==> config.mk <==
export PLATFORM = asap7
export DESIGN_NAME = booth_mult_pipe
export DESIGN_NICKNAME = d
export VERILOG_FILES = /design/src/rtl/booth_mult_pipe.sv
export SDC_FILE = /design/constraint.sdc
export NUM_CORES = 1
export LEC_CHECK = 0
export ABC_AREA = 1
export BUFFER_PORTS_ARGS = -buffer_cell BUFx2_ASAP7_75t_R
export CAP_MARGIN = 15
export CORE_AREA = 3 3 26.3 26.5
export CORNER = BC
export CTS_BUF_LIST = BUFx8_ASAP7_75t_R
export DETAILED_ROUTE_END_ITERATION = 12
export DIE_AREA = 0 0 29.3 29.5
export MAX_ROUTING_LAYER = M5
export PLACE_DENSITY_LB_ADDON = 0.08
export SYNTH_ARGS = -nofsm -noshare
export SYNTH_HDL_FRONTEND = slang
export SYNTH_SLANG_ARGS = --single-unit
==> constraint.sdc <==
# times in ps, capacitances in fF
create_clock -name clk -period 290 [get_ports clk]
set_input_delay 29 -clock clk [delete_from_list [all_inputs] [get_ports clk]]
set_output_delay 29 -clock clk [all_outputs]
set_load 0.5 [all_outputs]
==> src/rtl/booth_mult_pipe.sv <==
// Pipelined radix-4 Booth multiplier, 4 register stages, valid/ready with full backpressure.
// Optional MAC_ACC_EN adds an accEn input and a running accumulator folded into the final add.
module booth_mult_pipe #(
    parameter int WIDTH = 16,
    parameter int TAG_W = 4
) (
    input  logic                 clk,
    input  logic                 resetN,
    input  logic                 inValid,
    output logic                 inReady,
    input  logic                 signedFlag,
    input  logic [WIDTH-1:0]     multiplicand,
    input  logic [WIDTH-1:0]     multiplier,
    input  logic [TAG_W-1:0]     inTag,
`ifdef MAC_ACC_EN
    input  logic                 accEn,
`endif
    output logic                 outValid,
    input  logic                 outReady,
    output logic [2*WIDTH-1:0]   out,
    output logic [TAG_W-1:0]     outTag
);

    localparam int PW  = 2 * WIDTH;
    localparam int NPP = WIDTH / 2 + 1;
    localparam int N0  = NPP + 1;
    localparam int N1  = 2 * (N0 / 4) + (N0 % 4);
    localparam int N2  = 2 * (N1 / 4) + (N1 % 4);
    localparam logic [PW-1:0] ONE = 1;

    function automatic logic signed [WIDTH+1:0] booth_pp(input logic [2:0] grp,
                                                        input logic signed [WIDTH:0] a);
        logic signed [WIDTH+1:0] a1;
        a1 = {a[WIDTH], a};
        case (grp)
            3'b001, 3'b010: booth_pp = a1;
            3'b011:         booth_pp = a1 <<< 1;
            3'b100:         booth_pp = -(a1 <<< 1);
            3'b101, 3'b110: booth_pp = -a1;
            default:        booth_pp = '0;
        endcase
    endfunction

    // Returns {carry, sum}; the carry row is already shifted into place.
    function automatic logic [2*PW-1:0] csa(input logic [PW-1:0] x,
                                            input logic [PW-1:0] y,
                                            input logic [PW-1:0] z);
        logic [PW-1:0] s;
        logic [PW-1:0] c;
        s = x ^ y ^ z;
        c = ((x & y) | (x & z) | (y & z)) << 1;
        csa = {c, s};
    endfunction

    logic                   rdy0, rdy1, rdy2, rdy3;
    logic                   ld0, ld1, ld2, ld3;
    logic                   vld_p0_q, vld_p1_q, vld_p2_q, vld_p3_q;
    logic                   ext_b;
    logic [WIDTH+2:0]       bx;
    logic signed [WIDTH:0]  ax;
    logic [PW-1:0]          row_p0_d [N1];
    logic [PW-1:0]          row_p0_q [N1];
    logic [PW-1:0]          row_p1_d [N2];
    logic [PW-1:0]          row_p1_q [N2];
    logic [PW-1:0]          sum_p2_d, carry_p2_d, sum_p2_q, carry_p2_q;
    logic [PW-1:0]          prod_d, out_q;
    logic [TAG_W-1:0]       tag_p0_q, tag_p1_q, tag_p2_q, tag_p3_q;
`ifdef MAC_ACC_EN
    logic                   acc_en_p0_q, acc_en_p1_q, acc_en_p2_q;
    logic [PW-1:0]          acc_q;
`endif

    // A stage may load when it is empty or its occupant leaves this cycle.
    assign rdy3 = !vld_p3_q || outReady;
    assign rdy2 = !vld_p2_q || rdy3;
    assign rdy1 = !vld_p1_q || rdy2;
    assign rdy0 = !vld_p0_q || rdy1;
    assign ld0  = rdy0 && inValid;
    assign ld1  = rdy1 && vld_p0_q;
    assign ld2  = rdy2 && vld_p1_q;
    assign ld3  = rdy3 && vld_p2_q;

    assign inReady  = rdy0;
    assign outValid = vld_p3_q;
    assign out      = out_q;
    assign outTag   = tag_p3_q;

    assign ext_b = signedFlag & multiplier[WIDTH-1];
    assign bx    = {ext_b, ext_b, multiplier, 1'b0};
    assign ax    = {signedFlag & multiplicand[WIDTH-1], multiplicand};

    // ---- S0: Booth partial products, sign-compressed rows, first 4:2 level
    always_comb begin : s0_comb
        logic [PW-1:0]           rows0 [N0];
        logic [PW-1:0]           cst, s_a, c_a, s_b, c_b;
        logic signed [WIDTH+1:0] pp;
        cst = '0; s_a = '0; c_a = '0; s_b = '0; c_b = '0; pp = '0;
        for (int i = 0; i < N0; i++) rows0[i] = '0;
        for (int i = 0; i < N1; i++) row_p0_d[i] = '0;
        for (int i = 0; i < NPP; i++) begin
            pp       = booth_pp(bx[2*i +: 3], ax);
            rows0[i] = PW'({~pp[WIDTH+1], pp[WIDTH:0]}) << (2 * i);
            if (WIDTH + 1 + 2 * i < PW) cst = cst - (ONE << (WIDTH + 1 + 2 * i));
        end
        rows0[NPP] = cst;
        for (int g = 0; g < N0 / 4; g++) begin
            {c_a, s_a} = csa(rows0[4*g], rows0[4*g+1], rows0[4*g+2]);
            {c_b, s_b} = csa(s_a, c_a, rows0[4*g+3]);
            row_p0_d[2*g]   = s_b;
            row_p0_d[2*g+1] = c_b;
        end
        for (int k = 0; k < N0 % 4; k++) row_p0_d[2*(N0/4)+k] = rows0[4*(N0/4)+k];
    end

    // ---- S1: second 4:2 level
    always_comb begin : s1_comb
        logic [PW-1:0] s_a, c_a, s_b, c_b;
        s_a = '0; c_a = '0; s_b = '0; c_b = '0;
        for (int i = 0; i < N2; i++) row_p1_d[i] = '0;
        for (int g = 0; g < N1 / 4; g++) begin
            {c_a, s_a} = csa(row_p0_q[4*g], row_p0_q[4*g+1], row_p0_q[4*g+2]);
            {c_b, s_b} = csa(s_a, c_a, row_p0_q[4*g+3]);
            row_p1_d[2*g]   = s_b;
            row_p1_d[2*g+1] = c_b;
        end
        for (int k = 0; k < N1 % 4; k++) row_p1_d[2*(N1/4)+k] = row_p0_q[4*(N1/4)+k];
    end

    // ---- S2: remaining rows folded down to one sum and one carry row
    always_comb begin : s2_comb
        logic [PW-1:0] s, c;
        s = row_p1_q[0];
        c = row_p1_q[1];
        for (int k = 2; k < N2; k++) {c, s} = csa(s, c, row_p1_q[k]);
        sum_p2_d   = s;
        carry_p2_d = c;
    end

    // ---- S3: final carry-propagate add; the accumulator joins as a third row
    always_comb begin : s3_comb
`ifdef MAC_ACC_EN
        logic [PW-1:0] acc_row, s, c;
        acc_row = acc_en_p2_q ? acc_q : '0;
        {c, s}  = csa(sum_p2_q, carry_p2_q, acc_row);
        prod_d  = s + c;
`else
        prod_d  = sum_p2_q + carry_p2_q;
`endif
    end

    always_ff @(posedge clk) begin
        if (!resetN) begin
            vld_p0_q <= 1'b0;
            vld_p1_q <= 1'b0;
            vld_p2_q <= 1'b0;
            vld_p3_q <= 1'b0;
            out_q    <= '0;
            tag_p3_q <= '0;
`ifdef MAC_ACC_EN
            acc_q    <= '0;
`endif
        end else begin
            if (rdy0) vld_p0_q <= inValid;
            if (rdy1) vld_p1_q <= vld_p0_q;
            if (rdy2) vld_p2_q <= vld_p1_q;
            if (rdy3) vld_p3_q <= vld_p2_q;
            if (ld3) begin
                out_q    <= prod_d;
                tag_p3_q <= tag_p2_q;
`ifdef MAC_ACC_EN
                acc_q    <= prod_d;
`endif
            end
        end
    end

    always_ff @(posedge clk) begin
        if (ld0) begin
            row_p0_q <= row_p0_d;
            tag_p0_q <= inTag;
`ifdef MAC_ACC_EN
            acc_en_p0_q <= accEn;
`endif
        end
        if (ld1) begin
            row_p1_q <= row_p1_d;
            tag_p1_q <= tag_p0_q;
`ifdef MAC_ACC_EN
            acc_en_p1_q <= acc_en_p0_q;
`endif
        end
        if (ld2) begin
            sum_p2_q   <= sum_p2_d;
            carry_p2_q <= carry_p2_d;
            tag_p2_q   <= tag_p1_q;
`ifdef MAC_ACC_EN
            acc_en_p2_q <= acc_en_p1_q;
`endif
        end
    end

endmodule
==> metrics.txt, run 1 <==
Post-Route WL=6070 µm; Critical Path RT=344 ps; Vert. Die Dim=29.5 µm; Post-Syn Area=262 µm²; critical path's slowest cell=FAx1; startpoint types=primary input; Max-slew headroom=63.0%; Worst Setup End Kind=register; Final #Nets=2,350; sequential power share=35.5%; worst clock skew=4.28 ps; hold path start=multiplier[6]; Mapped Avg Cell Area=0.127 µm²; Synth async-reset ratio=0%; Ys Warns=1; max cap viols=0; latest clock arrival within the worst-skew pair=64 ps; placed cell area=277 µm²; CTS tree=built; routed length on M2=2390 µm; I/O Buffers=78; CP cell instances=BUFx2, INVx1, AND4x2, NAND2x2, NOR2x2, AND2x2, XNOR2x2, BUFx3, AO221x1, FAx1, FAx1, AND3x1, AO21x1; DRC Markers=0; core area=540 µm²; DR WL M4=700 µm; Clock Sink Count=284; FILL cells=2,941; grt total ovfl=0; final instance area=287 µm²; leakage power=0.173 µW; synth cell count leaders=309 x INVx1, 284 x DFFHQNx1, 211 x AO21x1, 162 x NOR2x1, 134 x BUFx2; Yosys reg bits=284; XOR/XNOR Fraction of Synth Area=4.90%; status=finished, final reports clean; Max VDD drop=0.00602 V; Power Density=24,500 nW/µm²; setup ws final=28.0 ps; Simple-Gate Fraction of Synth Area=14.3%; die area=864 µm²; DR WL M3=2790 µm; Sw Ratio=36.9%; most frequent cell after synthesis=INVx1; setup violators final=0; Pint=4430 µW; # Post-CTS Setup Buffers=0; complex-gate fraction of the synthesized area=31.1%; kind of critical path=primary input to register; Adder-Cell Fraction of Synth Area=8.28%; Max Slew Vio Count=0; Max Fclk=3820 MHz; CP peak stage delay=45 ps; CTS max path bufs=3; main flop type after synthesis=DFFHQNx1; top area cells in the synthesized netlist=DFFHQNx1 32%, FAx1 7.9%, AO21x1 7.0%; H-Tree Depth=2; ant diodes=0; cts repair resizes=0; CP max FO=8; CP most frequent cell=FAx1; via count=18,388; CP delay by family, top=simple AND/OR/NAND/NOR gates; Routability Congestion=0.674; worst path bufs/invs=3; Iter 0 DRT Violations=523; unrepaired setup endpoints after global routing=false; Fin. Hold Viols=0; clock-pin slew on the worst setup and hold paths=12 ps; Top Layer Used=M5; WP data arrival=316 ps; Synth top area share=31.6%; area delta synth->final=9.17%; post-route ant nets=0; Syn Inst Count=2,068; measured slew at the worst slew-check pin=118 ps; Worst Hold Class=primary input to register; FF-to-FF Start=outValid; cts bufs inserted=35; Initial DRT Pass Iterations=4; Logic pwr share=47.2%; starting density of the core=48.6%; dpl ws=-41.5 ps; fin crit share=90.3%; IO Pins=79; vias in the first global route=16,677; crit path time final=262 ps; DP Wirelength=4720 µm; synthesized net count=2,211; register area share after synthesis=31.6%; launch point of the worst path=multiplicand[4]; first-pass GRT wire length=9330 µm; GRT Util Overall=10.8%; Unique masters post-synth=41; largest net degree at the start of global routing=77; cts hold-fix bufs=11; FP Rows=86; Clk network pwr share=17.4%; largest area contributor in the netlist=DFFHQNx1; Via density=7.65; CTS Root Cell=BUFx8; die width=29.3 µm; P_sw=2590 µW; largest family of logic cells by synthesized area=compound AO/OA/AOI/OAI gates; fraction of layout cells with a size suffix above 1=26.8%; WL per Instance=2.53 µm
power by group through the flow:
stage	combinational (µW)	sequential [µW]	clock (µW)
detailed placement	3320	2540	0
CTS	3330	2490	1240
floorplan	2980	2490	0
finish	3310	2490	1220
global route	3470	2520	1290
global placement	3300	2540	0
placed cells by master, fill, tap and decap left out, drive strengths merged, types with 70 or more instances in the layout:
cell type	Yosys	layout
OA21	94	94
AND3	93	93
AOI21	94	94
AO221	72	72
AO32	93	93
INV	315	333
BUF	152	297
AND2	76	76
AO21	211	211
DFFHQN	284	284
NAND2	70	70
NOR2	167	167
FA	102	102
layer usage:
metal | vias up | track usage, %
M1 | 7115 | -
M2 | 9912 | 19.5
M3 | 1197 | 16.3
M4 | 164 | 2.58
M5 | 0 | 1.85
M6 | 0 | -
M7 | - | -
cells by family after synthesis:
logic type               after synthesis
AO/OA/AOI/OAI                        709
flip-flops                           284
XOR/XNOR                              80
buffers and inverters                467
AND/OR/NAND/NOR                      419
adder cells (fa/ha/maj)              109
worst register-to-register path: stages, from the launching register on:
cell      delay [ps]
DFFHQNx1          41
NOR2x1            18
AND3x1            33
NAND2x1           18
AND2x4            22
BUFx6f            21
OAI21x1           60
OA21x2            20
registers in the layout, summed over array words and instances (netlist names):
name,flops
carry_p2_q,24
out,32
outTag,4
outValid,1
row_p0_q,102
row_p1_q,74
sum_p2_q,32
tag_p0_q,4
tag_p1_q,4
tag_p2_q,4
vld_p0_q,1
vld_p1_q,1
vld_p2_q,1
final timing paths:
kind	end	slack, ps	cells past startpoint
worst max-delay path	row_p0_q[120]	28	13
worst min-delay path	row_p0_q[183]	7	4
worst max register to register	row_p0_q[77]	48	7
worst min register to register	row_p0_q[109]	35	1
layout make-up:
class | count | area, µm² | area share (%)
flip-flops and latches | 284 | 82.8 | 28.9
clock inverters | 18 | 0.875 | 0.305
well taps | 172 | 5.02 | 1.75
inverters | 315 | 14.0 | 4.89
multi-input cells | 1317 | 154 | 53.7
clock buffers | 43 | 7.52 | 2.63
repair buffers | 254 | 22.3 | 7.79
stage by stage:
step           TNS, ps  hold slack [ps]  util, %  cells  power (µW)
2_1_floorplan     -389             34.0        -   2068        5470
3_3_place_gp     -1237             34.8     51.3   2331        5840
3_5_place_dp     -1335             35.3     51.3   2331        5860
4_1_cts              0             1.43     53.0   2403        7060
5_1_grt              0             4.20     53.0   2403        7280
6_report             0             6.53     53.0   2403        7020
(Power assumes the default switching activity.)
==> run 2, diff against run 1 <==
--- a/config.mk
+++ b/config.mk
@@ -7,7 +7,6 @@
 export LEC_CHECK = 0
 export ABC_AREA = 1
 export BUFFER_PORTS_ARGS = -buffer_cell BUFx2_ASAP7_75t_R
-export CAP_MARGIN = 15
 export CORE_AREA = 3 3 26.3 26.5
 export CORNER = BC
 export CTS_BUF_LIST = BUFx8_ASAP7_75t_R
==> constraint.sdc (replaced) <==
# times in ps, capacitances in fF
create_clock -name clk -period 290 [get_ports clk]
set_input_delay 0 -clock clk [delete_from_list [all_inputs] [get_ports clk]]
set_output_delay 0 -clock clk [all_outputs]
set_load 0.5 [all_outputs]
==> metrics.txt, run 2 (same netlist as run 1, synthesis figures left out) <==
FILL cells=2,919 (-0.75%); WP data arrival=317 ps (+2 ps); DRC Markers=0 (unchanged); Initial DRT Pass Iterations=5 (+1); kind of critical path=primary input to register; CTS Root Cell=BUFx8; Routability Congestion=0.688 (+2.0%); Max Slew Vio Count=0 (unchanged); max cap viols=0 (unchanged); worst clock skew=4.44 ps (+0.160 ps); measured slew at the worst slew-check pin=152 ps (+33.4 ps); RR Endpoint=row_p0_q[163]; largest net degree at the start of global routing=55 (-29%); Critical Path RT=346 ps (+3 ps); leakage power=0.173 µW (-0.14%); clock-pin slew on the worst setup and hold paths=11 ps (about the same); die area=864 µm² (unchanged); starting density of the core=48.6% (unchanged); DP Wirelength=4680 µm (-0.97%); cts bufs inserted=36 (+2.9%); area delta synth->final=9.53%; setup_tns=0 ps (unchanged); via count=18,840 (+2.5%); Power Density=24,700 nW/µm² (+0.62%); total power=7090 µW (+0.95%); Iter 0 DRT Violations=609 (+16%); H-Tree Depth=2 (unchanged); first-pass GRT wire length=9390 µm (+0.70%); ant diodes=0 (unchanged); Final #Nets=2,369 (+0.81%); latest clock arrival within the worst-skew pair=62 ps (about the same); I/O Buffers=78 (unchanged); GRT Util Overall=10.8% (+0.080 points); fin crit share=90.0% (-0.34 points); reg2reg setup slack=36 ps (-12 ps); Worst Setup End Kind=register; CTS max path bufs=3 (unchanged); unrepaired setup endpoints after global routing=false; WL per Instance=2.52 µm (-0.37%); CP max FO=14 (+6); post-route ant nets=0 (unchanged); Fin. Hold Viols=0 (unchanged); setup violators final=0 (unchanged); CTS tree=built; core area=540 µm² (unchanged); vias in the first global route=16,859 (+1.1%); Max-slew headroom=52.6% (-10 points); Via density=7.78 (+1.6%); number of flip-flops in the largest register=102 (unchanged); Post-Route WL=6100 µm (+0.46%); Max Fclk=3830 MHz (+0.37%); Top Registers=row_p0_q (102), row_p1_q (74); crit path time final=261 ps (-0.978 ps); Vert. Die Dim=29.5 µm (unchanged); Worst Hold Endpoint=row_p0_q[182]; Top reg by flops=row_p0_q; startpoint types=primary input; IO Pins=79 (unchanged); hold path start=multiplier[7]; fraction of layout cells with a size suffix above 1=27.5% (+0.74 points); Worst R2R Path Depth=8 (+1); FP Rows=86 (unchanged); die width=29.3 µm (unchanged); Hold Path Depth=4 (unchanged); grt total ovfl=0 (unchanged); most frequent cells in the layout=316 x INVx1, 284 x DFFHQNx1, 211 x AO21x1; FF-to-FF Start=outValid; Max VDD drop=0.00605 V (+0.52%); Clock Sink Count=284 (unchanged); status=finished, final reports clean; leading cell type in the layout, fill and taps excluded=INVx1; Worst Hold Class=primary input to register
## run 2: routing by layer
layer	GRT usage [%]	routed length, µm	vias to the layer above
M1	-	-	7151
M2	20.1	2390	10212
M3	16.2	2810	1289
M4	2.47	708	188
M5	1.70	186	0
M6	-	0	0
M7	-	0	-
## run 2: layout make-up
cell class | count | area (µm²) | share of cell area [%]
flip-flops and latches | 284 | 82.8 | 28.8
repair buffers | 272 | 22.6 | 7.86
clock buffers | 47 | 8.22 | 2.86
well taps | 172 | 5.02 | 1.74
clock inverters | 16 | 0.933 | 0.325
inverters | 315 | 14.0 | 4.86
multi-input cells | 1317 | 154 | 53.5
## run 2: worst max path at each step
| stage | cells past startpoint | slack, ps | startpoint | to |
|---|---|---|---|---|
| 3_3_place_gp | 13 | -19 | multiplicand[1] | row_p0_q[113] |
| 5_1_grt | 9 | 23 | outValid | row_p0_q[127] |
| 2_1_floorplan | 13 | -2 | multiplicand[1] | row_p0_q[116] |
| 3_5_place_dp | 13 | -22 | multiplicand[1] | row_p0_q[113] |
| 4_1_cts | 14 | 34 | multiplicand[1] | row_p0_q[113] |
| 6_report | 14 | 29 | multiplicand[0] | row_p0_q[113] |
## run 2: power breakdown
part	internal, µW	total (µW)	switching (µW)	leakage (µW)
Clock	747	1300	549	0.00768
Combinational	1590	3300	1710	0.121
Sequential	2150	2490	335	0.0445
## run 2: critical path: stages
cell and delay, ps:
BUFx2 11, BUFx2 16, NOR2x2 10, NAND2x2 10, OR4x2 38, INVx1 10
AND2x2 17, NOR2x1 9, BUFx6f 17, AO221x1 27, FAx1 57, FAx1 56
AND3x1 21, AO21x1 16
## run 2: timing repair
item | CTS | global route
gates resized for setup | 0 | 0
hold buffers | 76 | 0
setup buffers | 0 | 0
endpoints found under the setup margin | 0 | 0
endpoints found under the hold margin | 75 | 0
## run 2: metrics by stage
stage               hold slack, ps  setup WS (ps)  cell area, µm²  cells  util, %
floorplan                     10.6          -1.98             262   2068        -
global placement              25.0          -19.4             273   2284     50.5
detailed placement            25.1          -22.2             273   2284     50.5
CTS                          0.351           34.4             287   2423     53.2
global route                 0.869           22.5             287   2423     53.2
finish                        3.94           29.0             287   2423     53.2
